===== src/rtl/mux_nto1_reg.sv =====
// Registered N-channel, W-bit multiplexer with manual select or masked round-robin scan.
// The output register is a one-deep buffer with a valid/ready handshake; it can refill on the cycle it drains.
module mux_nto1_reg #(
    parameter int N = 4,
    parameter int W = 8,
    localparam int SW = $clog2(N)
) (
    input  logic           clk,
    input  logic           rst,
    input  logic [N*W-1:0] d,
    input  logic [SW-1:0]  sel,
    input  logic           en_n,
    input  logic           mode,
    input  logic [N-1:0]   ch_mask,
    output logic [W-1:0]   y,
    output logic [SW-1:0]  y_ch,
    output logic           y_valid,
    input  logic           y_ready,
    output logic           sel_err
);

    logic          load;
    logic          sel_ok;
    logic [W-1:0]  sel_data;
    logic          found_hi;
    logic          found_lo;
    logic [SW-1:0] cand_hi;
    logic [SW-1:0] cand_lo;
    logic [W-1:0]  data_hi;
    logic [W-1:0]  data_lo;
    logic [SW-1:0] cand;
    logic [W-1:0]  cand_data;
    logic [SW-1:0] cand_next;
    logic [SW-1:0] scan_ptr;

    assign load = !en_n && (!y_valid || y_ready);

    // Manual path: a select at or beyond N matches no channel, which flags the error.
    always_comb begin
        sel_ok   = 1'b0;
        sel_data = '0;
        for (int k = 0; k < N; k++) begin
            if (sel == SW'(k)) begin
                sel_ok   = 1'b1;
                sel_data = d[k*W +: W];
            end
        end
    end

    // Cyclic search from scan_ptr: first masked channel at or above the pointer,
    // otherwise the lowest masked channel overall (the wrapped part of the search).
    always_comb begin
        found_hi = 1'b0;
        found_lo = 1'b0;
        cand_hi  = '0;
        cand_lo  = '0;
        data_hi  = '0;
        data_lo  = '0;
        for (int k = 0; k < N; k++) begin
            if (!found_hi && ch_mask[k] && (SW'(k) >= scan_ptr)) begin
                found_hi = 1'b1;
                cand_hi  = SW'(k);
                data_hi  = d[k*W +: W];
            end
            if (!found_lo && ch_mask[k]) begin
                found_lo = 1'b1;
                cand_lo  = SW'(k);
                data_lo  = d[k*W +: W];
            end
        end
    end

    assign cand      = found_hi ? cand_hi : cand_lo;
    assign cand_data = found_hi ? data_hi : data_lo;
    assign cand_next = (cand == SW'(N-1)) ? '0 : cand + SW'(1);

    // Output register, handshake and scan pointer. A disable drops any held sample
    // without waiting for the consumer but keeps the scan position.
    always_ff @(posedge clk or posedge rst) begin
        if (rst) begin
            y        <= '0;
            y_ch     <= '0;
            y_valid  <= 1'b0;
            sel_err  <= 1'b0;
            scan_ptr <= '0;
        end else if (en_n) begin
            y       <= '0;
            y_ch    <= '0;
            y_valid <= 1'b0;
            sel_err <= 1'b0;
        end else begin
            sel_err <= 1'b0;
            if (load) begin
                if (mode) begin
                    if (found_lo) begin
                        y        <= cand_data;
                        y_ch     <= cand;
                        y_valid  <= 1'b1;
                        scan_ptr <= cand_next;
                    end else begin
                        y_valid <= 1'b0;
                    end
                end else if (sel_ok) begin
                    y       <= sel_data;
                    y_ch    <= sel;
                    y_valid <= 1'b1;
                end else begin
                    y_valid <= 1'b0;
                    sel_err <= 1'b1;
                end
            end
        end
    end

endmodule


===== config.mk =====
export PLATFORM = ihp-sg13g2
export DESIGN_NAME = mux_nto1_reg
export DESIGN_NICKNAME = d
export VERILOG_FILES = /design/src/rtl/mux_nto1_reg.sv
export SDC_FILE = /design/constraint.sdc
export NUM_CORES = 1
export LEC_CHECK = 0
export BUFFER_PORTS_ARGS = -buffer_cell sg13g2_buf_2
export CORE_MARGIN = 20
export CORE_UTILIZATION = 46
export DETAILED_ROUTE_END_ITERATION = 10
export PLACE_DENSITY = 0.76
export SLEW_MARGIN = 0
export SYNTH_ARGS = -nofsm -noshare
export SYNTH_HDL_FRONTEND = slang
export SYNTH_SLANG_ARGS = --single-unit

===== constraint.sdc =====
create_clock -name clk -period 0.86 [get_ports clk]
set_input_delay 0.086 -clock clk [delete_from_list [all_inputs] [get_ports clk]]
set_output_delay 0.086 -clock clk [all_outputs]
set_load 0.05 [all_outputs]

==> Word-level counts from Yosys, hierarchy flattened <==
Cells that the tools add are included.
{ "word_totals": {"register_bits": 14, "inputBits": 43, "out_inout_bits": 12, "elab_cells": 91} }
{ "classes": {"n_addsub": 1, "n_lt_le_gt_ge": 3, "n_eq_ne": 5, "muxes": 52, "n_bitwise": 1, "n_reduce_logical": 24} }
{ "op_table": {"columns": ["op", "n"], "rows": [
  ["two-way mux 8 bit", 18],
  ["two-way mux 1 bit", 23],
  ["two-way mux 2 bit", 11],
  ["logical AND 1 bit", 10],
  ["zero test 1 bit", 8],
  ["== test 2 bit, second input constant", 3],
  ["greater-or-equal comparator 1 x 2 -> 1 bit, first input constant", 2],
  ["AND reduction 4 bit", 1],
  ["!= test 3 x 2 -> 1 bit, second input constant", 1],
  ["AND reduction 3 bit", 1],
  ["nonzero test 3 bit", 1],
  ["adder 2 x 1 -> 2 bit, second input constant", 1],
  ["== test 2 x 1 -> 1 bit, second input constant", 1],
  ["greater-or-equal comparator 2 bit, first input constant", 1],
  ["zero test 2 bit", 1],
  ["nonzero test 2 bit", 1],
  ["logical OR 1 bit", 1],
  ["NOT 1 bit", 1]
]} }

==> Depth between registers and ports, before layout <==
Gate-level depths: netlist of the first run.
{ "depth": {"ltp_word": 19, "depth_mapped": 7, "ltp_nobuf": 5} }

==> Worst setup path before layout of the first run <==
OpenSTA, ideal clock, no wires.
{ "synth_timing": {"kind": "register to register", "start": "register y_valid", "end": "register y[6]", "setup_ns": 0.122, "arrival_time_ns": 0.867, "t_required_ns": 0.738, "path_slack_ns": -0.129, "stages_incl_launch_ff": 6, "path_buffers": 1, "period_less_slack_ns": 0.989, "path_cell_list": "dfrbpq_1 > a221oi_1 > buf_2 > nand2b_1 > a21o_1 > nand3_1"} }
{ "synth_between": {"elab_chain_len": 5} }
{ "synth_rtl": {"columns": ["item", "line_no", "source"], "rows": [
  ["start: declaration", "17", "output logic y_valid,"],
  ["start signal: assignment", "83", "y_valid <= 1'b0;"],
  ["start signal: assignment", "89", "y_valid <= 1'b0;"],
  ["start signal: assignment", "98", "y_valid <= 1'b1;"],
  ["zero test 1 bit", "36", "assign load = !en_n && (!y_valid || y_ready);"],
  ["logical OR 1 bit", "36", null],
  ["logical AND 1 bit", "36", null],
  ["nonzero test 2 bit (no source line)", null, null],
  ["AND reduction 3 bit (no source line)", null, null],
  ["end signal: assignment", "96", "y <= cand_data;"],
  ["end signal: assignment", "104", "y <= sel_data;"],
  ["end: declaration", "15", "output logic [W-1:0] y,"]
]} }
Every way passes these cells.
A chain may end at the register's enable or synchronous reset.

==> Final worst setup path of the first run <==
{ "layout_timing": {"start": "register scan_ptr[1]", "end": "register y[7]"} }
{ "layout_between": {"elab_chain_len": 19, "word_cells_on_any_way": 25, "cone_classes": "order compare (3); mux (13); reduce/logical (9)"} }
{ "layout_rtl": {"columns": ["item", "line_no", "source"], "rows": [
  ["start: declaration", "34", "logic [SW-1:0] scan_ptr;"],
  ["start signal: assignment", "99", "scan_ptr <= cand_next;"],
  ["greater-or-equal comparator 1 x 2 -> 1 bit", "60", "if (!found_hi && ch_mask[k] && (SW'(k) >= scan_ptr)) begin"],
  ["logical AND 1 bit", "60", null],
  ["two-way mux 1 bit", "60", null],
  ["zero test 1 bit", "60", null],
  ["logical AND 1 bit (2 in a row)", "60", null],
  ["two-way mux 1 bit", "60", null],
  ["zero test 1 bit", "60", null],
  ["logical AND 1 bit (2 in a row)", "60", null],
  ["two-way mux 1 bit", "60", null],
  ["zero test 1 bit", "60", null],
  ["logical AND 1 bit", "60", null],
  ["two-way mux 8 bit or two-way mux 1 bit (tied branches)", "60", null],
  ["two-way mux 8 bit *", "74", "assign cand_data = found_hi ? data_hi : data_lo;"],
  ["two-way mux 8 bit *", "95", "if (found_lo) begin"],
  ["two-way mux 8 bit *", "94", "if (mode) begin"],
  ["two-way mux 8 bit *", "93", "if (load) begin"],
  ["two-way mux 8 bit *", "86", "end else if (en_n) begin"]
]} }
Mark *: on every way between the ends. The rest lies on a longest branch, timed or not. The select of a mux whose other input is x is not followed.

==> results of run 1 <==
[flip-flops by register name, summed over array words and instances (netlist names)]
register  cells
scan_ptr      2
y_ch          2
y             8
y_valid       1
[final cells by class]
| cell class | count | area share |
|---|---|---|
| clock buffers | 3 | 0.0135 |
| clock inverters | 1 | 0.00169 |
| inverters | 8 | 0.0180 |
| multi-input cells | 116 | 0.467 |
| flip-flops and latches | 13 | 0.199 |
| tie cells | 1 | 0.00225 |
| repair buffers | 107 | 0.299 |
[cells by family (layout without fill, tap and decap cells)]
group                  after synthesis  count (layout)  share of synthesized area
AOI/OAI and AO/OA                   55              55                      0.280
and+or+nand+nor                     52              52                      0.227
buffers and inverters               19             119                     0.0726
DFF                                 13              13                      0.277
muxes                                9               9                      0.140
other                                1               1                    0.00316
[path summary, 6_finish.rpt]
kind	from	endpoint	depth (start not counted)
max in group asynchronous	rst	scan_ptr[0]	3
hold reg to reg	y_ch[1]	y_ch[1]	2
setup / recovery	scan_ptr[1]	y[7]	5
min in group asynchronous	rst	y_valid	2
setup reg to reg	scan_ptr[1]	y[7]	5
hold / removal	d[22]	y[6]	3
[metal layers]
layer	global-route usage	vias to the layer above
Metal1	-	796
Metal2	0.211	736
Metal3	0.115	84
Metal4	0.000395	0
Metal5	0	-
[timing repair]
action,4_1_cts,5_1_grt
resized for setup,9,7
pin swaps,15,12
hold endpoints to repair,0,0
hold buffers,0,0
setup buffers,3,0
setup endpoints to repair,12,12
[Yosys cell counts]
cell and instances:
buf_1 4, a221oi_1 18, nand2b_1 5, a21oi_1 5
nand2_1 6, or2_1 2, o21ai_1 14, a21oi_2 1
buf_8 1, and2_1 12, dfrbpq_1 13, inv_1 8
nand3_1 2, nor2_1 2, nand2_2 8, and4_1 6
nor3_1 1, nor2b_1 5, nor4_2 1, buf_2 3
a21o_1 6, or3_1 1, a22oi_1 11, buf_4 3
mux2_1 1, tielo 1, nand4_1 1, mux4_1 8
[power by group through the flow]
stage / clock [mW] / sequential, mW / combinational, mW
after floorplan: 0 / 1.09 / 0.536
after CTS: 0.284 / 1.01 / 1.07
after global placement: 0 / 1.01 / 0.940
after detailed placement: 0 / 1.01 / 0.970
after global routing: 0.307 / 1.02 / 1.26
final: 0.286 / 1.01 / 1.17
[worst register-to-register path, stage by stage (launching register included)]
cell      delay [ns]
dfrbpq_2        0.23
a21o_1          0.13
a221oi_1        0.19
buf_2           0.16
a221oi_1        0.10
a22oi_1         0.12
[through the flow]
step | setup WS [ns] | instances | TNS, ns | util | cell area, sq um
4_1_cts | -0.187 | 249 | -1.56 | 0.664 | 3190
6_report | -0.186 | 249 | -1.67 | 0.672 | 3220
3_5_place_dp | -0.214 | 242 | -2.00 | 0.638 | 3060
2_1_floorplan | -0.0454 | 149 | -0.268 | - | 2320
3_3_place_gp | -0.155 | 242 | -1.50 | 0.638 | 3060
5_1_grt | -0.264 | 249 | -2.50 | 0.672 | 3220
==> impl_metrics.csv, run 1 <==
group,metric,value,unit
pwr,ir_drop,7.87,mV
pwr,p_per_area,766,nW/um^2
pwr,p_switching,813,uW
detailed_routing,vias,1616,
clock_tree,cts_max_level,1,
grt,first_global_vias,1611,
pwr,internal_power,1.66,mW
grt,antenna_found_initial,0,
clock_tree,tritoncts,"done",
pwr,totalPowerFinal,2.47,mW
status,failed_checks,"negative setup slack",
synthesis,yosys.area.top_type,"dfrbpq_1",
setup_path,crit_family,"compound AO/OA/AOI/OAI gates",
sta,clock_skew,0.0111,ns
sta,relSlewSlack,0.912,
placement,port_buffers,53,
die,die_h,111,microns
die,core,4800,sq um
detailed_routing,drt_iter0_markers,172,
final_layout,area_delta_synth_final,40.1,%
sta,setup_viol,12,
sta,worst_slew_pin_slew,0.221,ns
pwr,swShare,0.329,
synthesis,yosysSeqAreaShare,0.277,
synthesis,synth_warnings,1,
pwr,power_frac_seq,0.410,
detailed_routing,wl_metal2,3540,microns
detailed_routing,routedWlPerCell,27.9,microns
clock_tree,clk_latency,0.18,ns
sta,hold_viol,0,
synthesis,syn_area_per_cell,15.4,sq um
detailed_routing,drc,0,
final_layout,diodes,0,
clock_tree,clk_pin_slew_worst_paths,0.06,ns
setup_path,max_stage_delay,0.23,ns
setup_path,path_buf_inv,1,
clock_tree,cts_root_buf,"buf_4",
sta,slew_violations,0,
clock_tree,cts.path.max_buffers,2,
placement,gp_congestion,0.534,
sta,layout_setup_ws,-0.186,ns
sta,fin_hold_ws,0.118,ns
setup_path,r2r_slack,-0.19,ns
clock_tree,cts-buffers-inserted,3,
synthesis,netlist_instances,149,
setup_path,worstPathMaxFanout,6,
die,start_util,0.479,
setup_path,arrival,1.10,ns
die,nWellTaps,0,
final_layout,layout_common_cells,"buf_2, buf_1, a221oi_1, o21ai_1, and2_1",
pwr,p_comb_frac,0.474,
final_layout,multi_input_area,1510,sq um
grt,grt_max_degree,9,
sta,fmax,0.956,GHz
sta,drv_fanout,0,
synthesis,synth_top_cell_area_share,0.277,
setup_path,cpMaxStageDelayCell,"dfrbpq_2",
setup_path,cp_common_cell,"a221oi_1",
die,num_rows,18,
status,outcome,"finished, violations left",
synthesis,ys_top_cells_by_area,"dfrbpq_1, mux4_1, a221oi_1",
detailed_routing,metal4_length,435,microns
synthesis,synth_cell_types,28,
grt,track_usage,0.0782,
min_path,min_path_type,"input port to flip-flop",
sta,min_period,1.05,ns
detailed_routing,ant_nets,0,
clock_tree,clock-sinks,13,
synthesis,syn_area,2300,sq um
final_layout,seqCellArea,640,sq um
sta,rsz0062_at_grt,"true",
setup_path,crit_type,"flip-flop to flip-flop",
grt,grt_pass1_wl,10800,microns
setup_path,setup.worst_path.end_class,"flip-flop",
die,die_area,12300,sq um
die,die_x,111,microns
placement,dpl.hpwl,5860,microns
die,io_pins,55,
grt,grt_overflow,0,
final_layout,fin_nets,293,
sta,fin_crit_sh,1.22,
synthesis,syn_nets,192,
synthesis,synth_seq_cells,13,
detailed_routing,wl,6940,microns
setup_path,cp.required,0.91,ns
flow_run,maxCapViolations,0,
pwr,p_clk_frac,0.116,
final_layout,fillers,258,
detailed_routing,wl_metal3,2960,microns
final_layout,drive_above_1_share,0.373,
detailed_routing,firstDrtPassIters,4,
detailed_routing,highest_layer,"Metal4",
final_layout,layout_commonest_cell,"buf_2",
pwr,p_leak,119,nW
setup_path,path_cells,"a21o_1 > a221oi_1 > buf_2 > a221oi_1 > a22oi_1",
detailed_routing,viasPerCell,6.49,
setup_path,cp-start-kind,"flip-flop",
Note: power is estimated with default switching activity, not from simulation.
==> run 2, diff against run 1 <==
--- a/constraint.sdc
+++ b/constraint.sdc
@@ -3,2 +3,2 @@
 set_output_delay 0.086 -clock clk [all_outputs]
-set_load 0.05 [all_outputs]
+set_load 0.1 [all_outputs]
==> impl_metrics.csv, run 2 (synthesis results as in run 1) <==
group,metric,value,unit
status,outcome,"finished, violations left",
status,failed_checks,"negative setup slack",
clock_tree,clk_latency,0.18,ns
die,num_rows,18,
setup_path,r2r-start,"scan_ptr[1]",
sta,drv_fanout,0,
pwr,p_leak,118,nW
placement,port_buffers,53,
setup_path,cp-start-kind,"flip-flop",
clock_tree,cts_max_level,1,
die,die_x,111,microns
placement,dpl.hpwl,6010,microns
clock_tree,cts-buffers-inserted,3,
detailed_routing,viasPerCell,6.79,
min_path,holdPathStages,3,
sta,rsz0062_at_grt,"true",
min_path,min_to,"y_valid",
die,die_area,12300,sq um
final_layout,fin_nets,290,
final_layout,largest_register_ff_count,8,
final_layout,diodes,0,
final_layout,area_delta_synth_final,42.0,%
flow_run,maxCapViolations,0,
clock_tree,cts_root_buf,"buf_4",
sta,clock_skew,0.00300,ns
clock_tree,clk_pin_slew_worst_paths,0.05,ns
clock_tree,tritoncts,"done",
sta,hold_viol,0,
final_layout,drive_above_1_share,0.398,
final_layout,layout_commonest_cell,"buf_2",
placement,gp_congestion,0.536,
final_layout,layout_common_cells,"buf_2, buf_1, a221oi_1, o21ai_1",
detailed_routing,vias,1671,
setup_path,r2r_end,"y[2]",
final_layout,reg.largest.list,"y: 8 flops, scan_ptr: 2 flops, y_ch: 2 flops",
setup_path,r2r_cells,7,
sta,layout_setup_ws,-0.200,ns
min_path,worstHoldStart,"en_n",
pwr,p_per_area,785,nW/um^2
placement,dpl-instance-area,3120,sq um
sta,min_period,1.06,ns
setup_path,max_stage_delay,0.22,ns
placement,pre_cts_slack,-0.230,ns
detailed_routing,wl,7290,microns
grt,track_usage,0.0814,
setup_path,cpMaxStageDelayCell,"dfrbpq_2",
setup_path,path_buf_inv,2,
grt,grt_max_degree,9,
pwr,ir_drop,12.5,mV
sta,slew_violations,0,
grt,first_global_vias,1698,
detailed_routing,drt_iter0_markers,150,
final_layout,fin_area,3270,sq um
grt,grt_overflow,0,
sta,fmax,0.944,GHz
die,nWellTaps,0,
clock_tree,cts.path.max_buffers,2,
setup_path,crit_family,"compound AO/OA/AOI/OAI gates",
grt,grt_pass1_wl,11400,microns
setup_path,path_cells,"buf_8 > nand2b_1 > a21o_2 > buf_1 > and4_1 > a221oi_1 > a22oi_1",
setup_path,setup.worst_path.end_class,"flip-flop",
grt,antenna_found_initial,0,
detailed_routing,firstDrtPassIters,4,
die,io_pins,55,
setup_path,cp.required,0.92,ns
sta,fin_crit_sh,1.23,
final_layout,regMostFlops,"y",
min_path,min_path_type,"input port to flip-flop",
clock_tree,clock-sinks,13,
detailed_routing,routedWlPerCell,29.7,microns
clock_tree,postCtsHoldBufs,0,
setup_path,arrival,1.12,ns
setup_path,r2r_slack,-0.20,ns
die,core,4800,sq um
sta,setup_viol,12,
die,die_h,111,microns
sta,relSlewSlack,0.909,
setup_path,crit_type,"flip-flop to flip-flop",
detailed_routing,ant_nets,0,
final_layout,fillers,242,
sta,worst_slew_pin_slew,0.229,ns
die,start_util,0.479,
setup_path,worstPathMaxFanout,6,
detailed_routing,drc,0,
run 2: worst reg2reg max path, stage delays in order (launching register included):
cell,delay [ns]
dfrbpq_2,0.22
buf_8,0.09
nand2b_1,0.10
a21o_2,0.20
buf_1,0.08
and4_1,0.08
a221oi_1,0.09
a22oi_1,0.08
run 2: layout make-up:
cell class / instances / area [sq um] / share of cell area
clock inverter: 1 / 5.44 / 0.00167
multi-input combinational: 116 / 1510 / 0.463
timing repair buffer: 104 / 1010 / 0.309
clock buffer: 3 / 43.5 / 0.0133
tie: 1 / 7.26 / 0.00222
sequential: 13 / 642 / 0.197
inverter: 8 / 45.4 / 0.0139
run 2: per-stage QoR:
stage	setup TNS (ns)	utilization	hold WS (ns)	total power [mW]	cells
CTS	-1.53	0.665	0.121	2.45	243
detailed placement	-2.24	0.649	0.297	2.14	238
global route	-2.34	0.680	0.142	2.68	246
finish	-1.68	0.680	0.141	2.56	246
global placement	-1.89	0.649	0.277	2.10	238
floorplan	-1.25	-	0.139	1.71	149
run 2: how the worst max path moves through the flow:
| stage | startpoint | cells past startpoint | end |
|---|---|---|---|
| 3_3_place_gp | scan_ptr[1] | 5 | y[4] |
| 4_1_cts | scan_ptr[1] | 6 | y[4] |
| 6_report | scan_ptr[1] | 7 | y[2] |
| 5_1_grt | y_valid | 5 | y[6] |
| 2_1_floorplan | y_valid | 5 | y[6] |
| 3_5_place_dp | scan_ptr[1] | 5 | y[4] |
run 2: where the power goes:
part           switching [mW]  internal [mW]
clock network           0.150          0.133
logic                   0.700          0.574
registers              0.0653          0.943
run 2: what timing repair did:
| action | in CTS | in global routing |
|---|---|---|
| endpoints found under the setup margin | 12 | 12 |
| gates resized for setup | 8 | 5 |
| setup buffers | 1 | 3 |
| pin swaps | 12 | 19 |
run 2: routing by layer:
layer   vias up  routed length [microns]  global-route usage
Metal5        -                        0                   0
Metal1      792                        -                   -
Metal4        0                      572             0.00632
Metal3      102                     3030               0.125
Metal2      777                     3690               0.206
==> run 3, diff against run 2 <==
--- a/config.mk
+++ b/config.mk
@@ -7,2 +7,3 @@
 export LEC_CHECK = 0
+export ABC_AREA = 1
 export BUFFER_PORTS_ARGS = -buffer_cell sg13g2_buf_2
@@ -11,3 +12,3 @@
 export DETAILED_ROUTE_END_ITERATION = 10
-export PLACE_DENSITY = 0.76
+export PLACE_DENSITY = 0.77
 export SLEW_MARGIN = 0
--- a/constraint.sdc
+++ b/constraint.sdc
@@ -3,2 +3,2 @@
 set_output_delay 0.086 -clock clk [all_outputs]
-set_load 0.1 [all_outputs]
+set_load 0.01 [all_outputs]
==> impl_metrics.csv, run 3 <==
group,metric,value,unit
sta,fin_crit_sh,1.28,
setup_path,cp_common_cell,"nand2_2",
grt,grt_overflow,0,
placement,gp_congestion,0.538,
die,start_util,0.499,
sta,worst_slew_pin_slew,0.171,ns
min_path,min_to,"y_valid",
setup_path,cp-start-kind,"flip-flop",
sta,slew_violations,0,
sta,fmax,0.906,GHz
setup_path,cpMaxStageDelayCell,"dfrbpq_2",
sta,clock_skew,0.0125,ns
grt,grt_pass1_wl,10400,microns
status,outcome,"finished, violations left",
min_path,min_path_type,"input port to flip-flop",
min_path,worstHoldStart,"en_n",
clock_tree,clk_latency,0.18,ns
final_layout,reg.largest.list,"y: 8 flops, scan_ptr: 2 flops, y_ch: 2 flops",
final_layout,regMostFlops,"y",
synthesis,synth_ff_type,"dfrbpq_1",
grt,first_global_vias,1747,
setup_path,arrival,1.16,ns
placement,port_buffers,53,
synthesis,post-synth-top-count-cell,"nand2_1",
die,num_rows,17,
setup_path,path_buf_inv,2,
status,failed_checks,"negative setup slack",
final_layout,fillers,250,
placement,dpl.hpwl,5290,microns
grt,antenna_found_initial,0,
synthesis,syn_area_per_cell,11.0,sq um
clock_tree,cts-buffers-inserted,3,
final_layout,diodes,0,
final_layout,fin_nets,343,
die,core,4440,sq um
synthesis,synth_seq_cells,13,
setup_path,r2r_slack,-0.24,ns
final_layout,largest_register_ff_count,8,
clock_tree,cts_max_level,1,
synthesis,ys_top_cells_by_area,"dfrbpq_1, nand2_1, a21oi_1",
sta,fin_hold_ws,0.0394,ns
die,nWellTaps,0,
pwr,p_leak,92.9,nW
sta,relSlewSlack,0.932,
detailed_routing,drc,0,
clock_tree,clock-sinks,13,
sta,hold_viol,0,
synthesis,yosys.area.top_type,"dfrbpq_1",
die,die_x,109,microns
clock_tree,cts.path.max_buffers,2,
flow_run,maxCapViolations,0,
detailed_routing,drt_iter0_markers,148,
final_layout,layout_common_cells,"buf_2, nand2_1, buf_1, nand2_2, a21oi_1",
setup_path,r2r_end,"y[0]",
synthesis,yosysSeqAreaShare,0.287,
setup_path,crit_type,"flip-flop to flip-flop",
detailed_routing,viasPerCell,5.57,
min_path,holdPathStages,2,
detailed_routing,vias,1666,
pwr,p_per_area,607,nW/um^2
pwr,totalPowerFinal,1.96,mW
synthesis,yosys-top-cells-count,"nand2_1, a21oi_1, inv_1, nand3_1, nor2_1",
clock_tree,postCtsHoldBufs,0,
sta,rsz0062_at_grt,"true",
detailed_routing,wl,6680,microns
clock_tree,tritoncts,"done",
grt,track_usage,0.0770,
clock_tree,clk_pin_slew_worst_paths,0.08,ns
setup_path,max_stage_delay,0.22,ns
die,io_pins,55,
setup_path,worstPathMaxFanout,3,
synthesis,syn_area,2220,sq um
sta,drv_fanout,0,
final_layout,area_delta_synth_final,45.5,%
detailed_routing,ant_nets,0,
sta,setup_viol,12,
setup_path,cp.required,0.92,ns
setup_path,crit_family,"simple AND/OR/NAND/NOR gates",
detailed_routing,routedWlPerCell,22.3,microns
setup_path,r2r_cells,11,
final_layout,layout_commonest_cell,"buf_2",
synthesis,synth_warnings,1,
setup_path,r2r-start,"scan_ptr[0]",
die,die_h,109,microns
clock_tree,cts_root_buf,"buf_2",
synthesis,synth_cell_types,22,
pwr,ir_drop,3.79,mV
setup_path,path_cells,"nor3_2 > inv_2 > nand2b_1 > nand2_2 > buf_8 > nand2_1 > nand2_2 > nor2_2 > nand2_2 > nand2_2 > nand2_1",
die,die_area,12000,sq um
synthesis,syn_nets,245,
final_layout,drive_above_1_share,0.375,
sta,min_period,1.10,ns
detailed_routing,firstDrtPassIters,4,
synthesis,synth_top_cell_area_share,0.287,
synthesis,netlist_instances,202,
setup_path,setup.worst_path.end_class,"flip-flop",
grt,grt_max_degree,9,
sta,layout_setup_ws,-0.244,ns
[run 3: cell types whose count changed after synthesis, sizes merged, moves of 6 or more]
cell | before | now
and4 | 6 | 0
and2 | 12 | 1
nand3 | 2 | 15
nand2 | 14 | 80
inv | 8 | 17
a21o | 6 | 0
nor2 | 2 | 15
a22oi | 11 | 0
mux4 | 8 | 0
a221oi | 18 | 8
buf | 11 | 5
a21oi | 6 | 20
[run 3: cell families (layout without fill, tap and decap cells)]
logic type	after synthesis	after routing	synth area share
DFF	13	13	0.287
AOI/OAI and AO/OA	37	37	0.171
buffers and inverters	22	119	0.0680
and+or+nand+nor	129	129	0.470
other	1	1	0.00328
[run 3: area by class of cell]
type | instances | area (sq um) | area share
inverter | 17 | 96.2 | 0.0298
tie | 1 | 7.26 | 0.00225
timing repair buffer | 98 | 918 | 0.285
multi-input combinational | 166 | 1530 | 0.474
sequential | 13 | 640 | 0.199
clock inverter | 1 | 5.44 | 0.00169
clock buffer | 3 | 27.2 | 0.00844
[run 3: timing repair]
action | in CTS | in global routing
setup endpoints to repair | 12 | 12
setup buffers | 6 | 1
pin swaps | 8 | 10
gates resized for setup | 17 | 22
[run 3: metal layers]
metal   part of all wire  routed length (microns)  vias to the layer above  track usage
Metal1                 -                        -                      873            -
Metal3              0.44                     2930                       62        0.124
Metal5            0.0036                       24                        -            0
Metal2              0.51                     3420                      727        0.193
Metal4             0.046                      308                        4            0
[run 3: worst max path at each step]
stage | from | endpoint | slack, ns | cells after the start
finish | scan_ptr[0] | y[0] | -0.24 | 11
CTS | scan_ptr[1] | y[0] | -0.16 | 10
global placement | scan_ptr[0] | y[7] | -0.16 | 11
floorplan | scan_ptr[1] | y[2] | -0.11 | 9
global route | scan_ptr[0] | y[0] | -0.32 | 11
detailed placement | scan_ptr[0] | y[0] | -0.16 | 11
[run 3: through the flow]
step / util / cell area (sq um) / setup slack (ns) / setup TNS, ns / instances
5_1_grt: 0.726 / 3220 / -0.324 / -3.22 / 299
3_3_place_gp: 0.676 / 3000 / -0.163 / -1.28 / 289
6_report: 0.726 / 3220 / -0.244 / -2.31 / 299
4_1_cts: 0.708 / 3140 / -0.159 / -1.58 / 299
2_1_floorplan: - / 2220 / -0.107 / -0.751 / 202
3_5_place_dp: 0.676 / 3000 / -0.165 / -1.39 / 289
[run 3: report_power, final]
group	switching (mW)	internal, mW
Clock	0.118	0.0736
Sequential	0.0340	0.917
Combinational	0.442	0.374
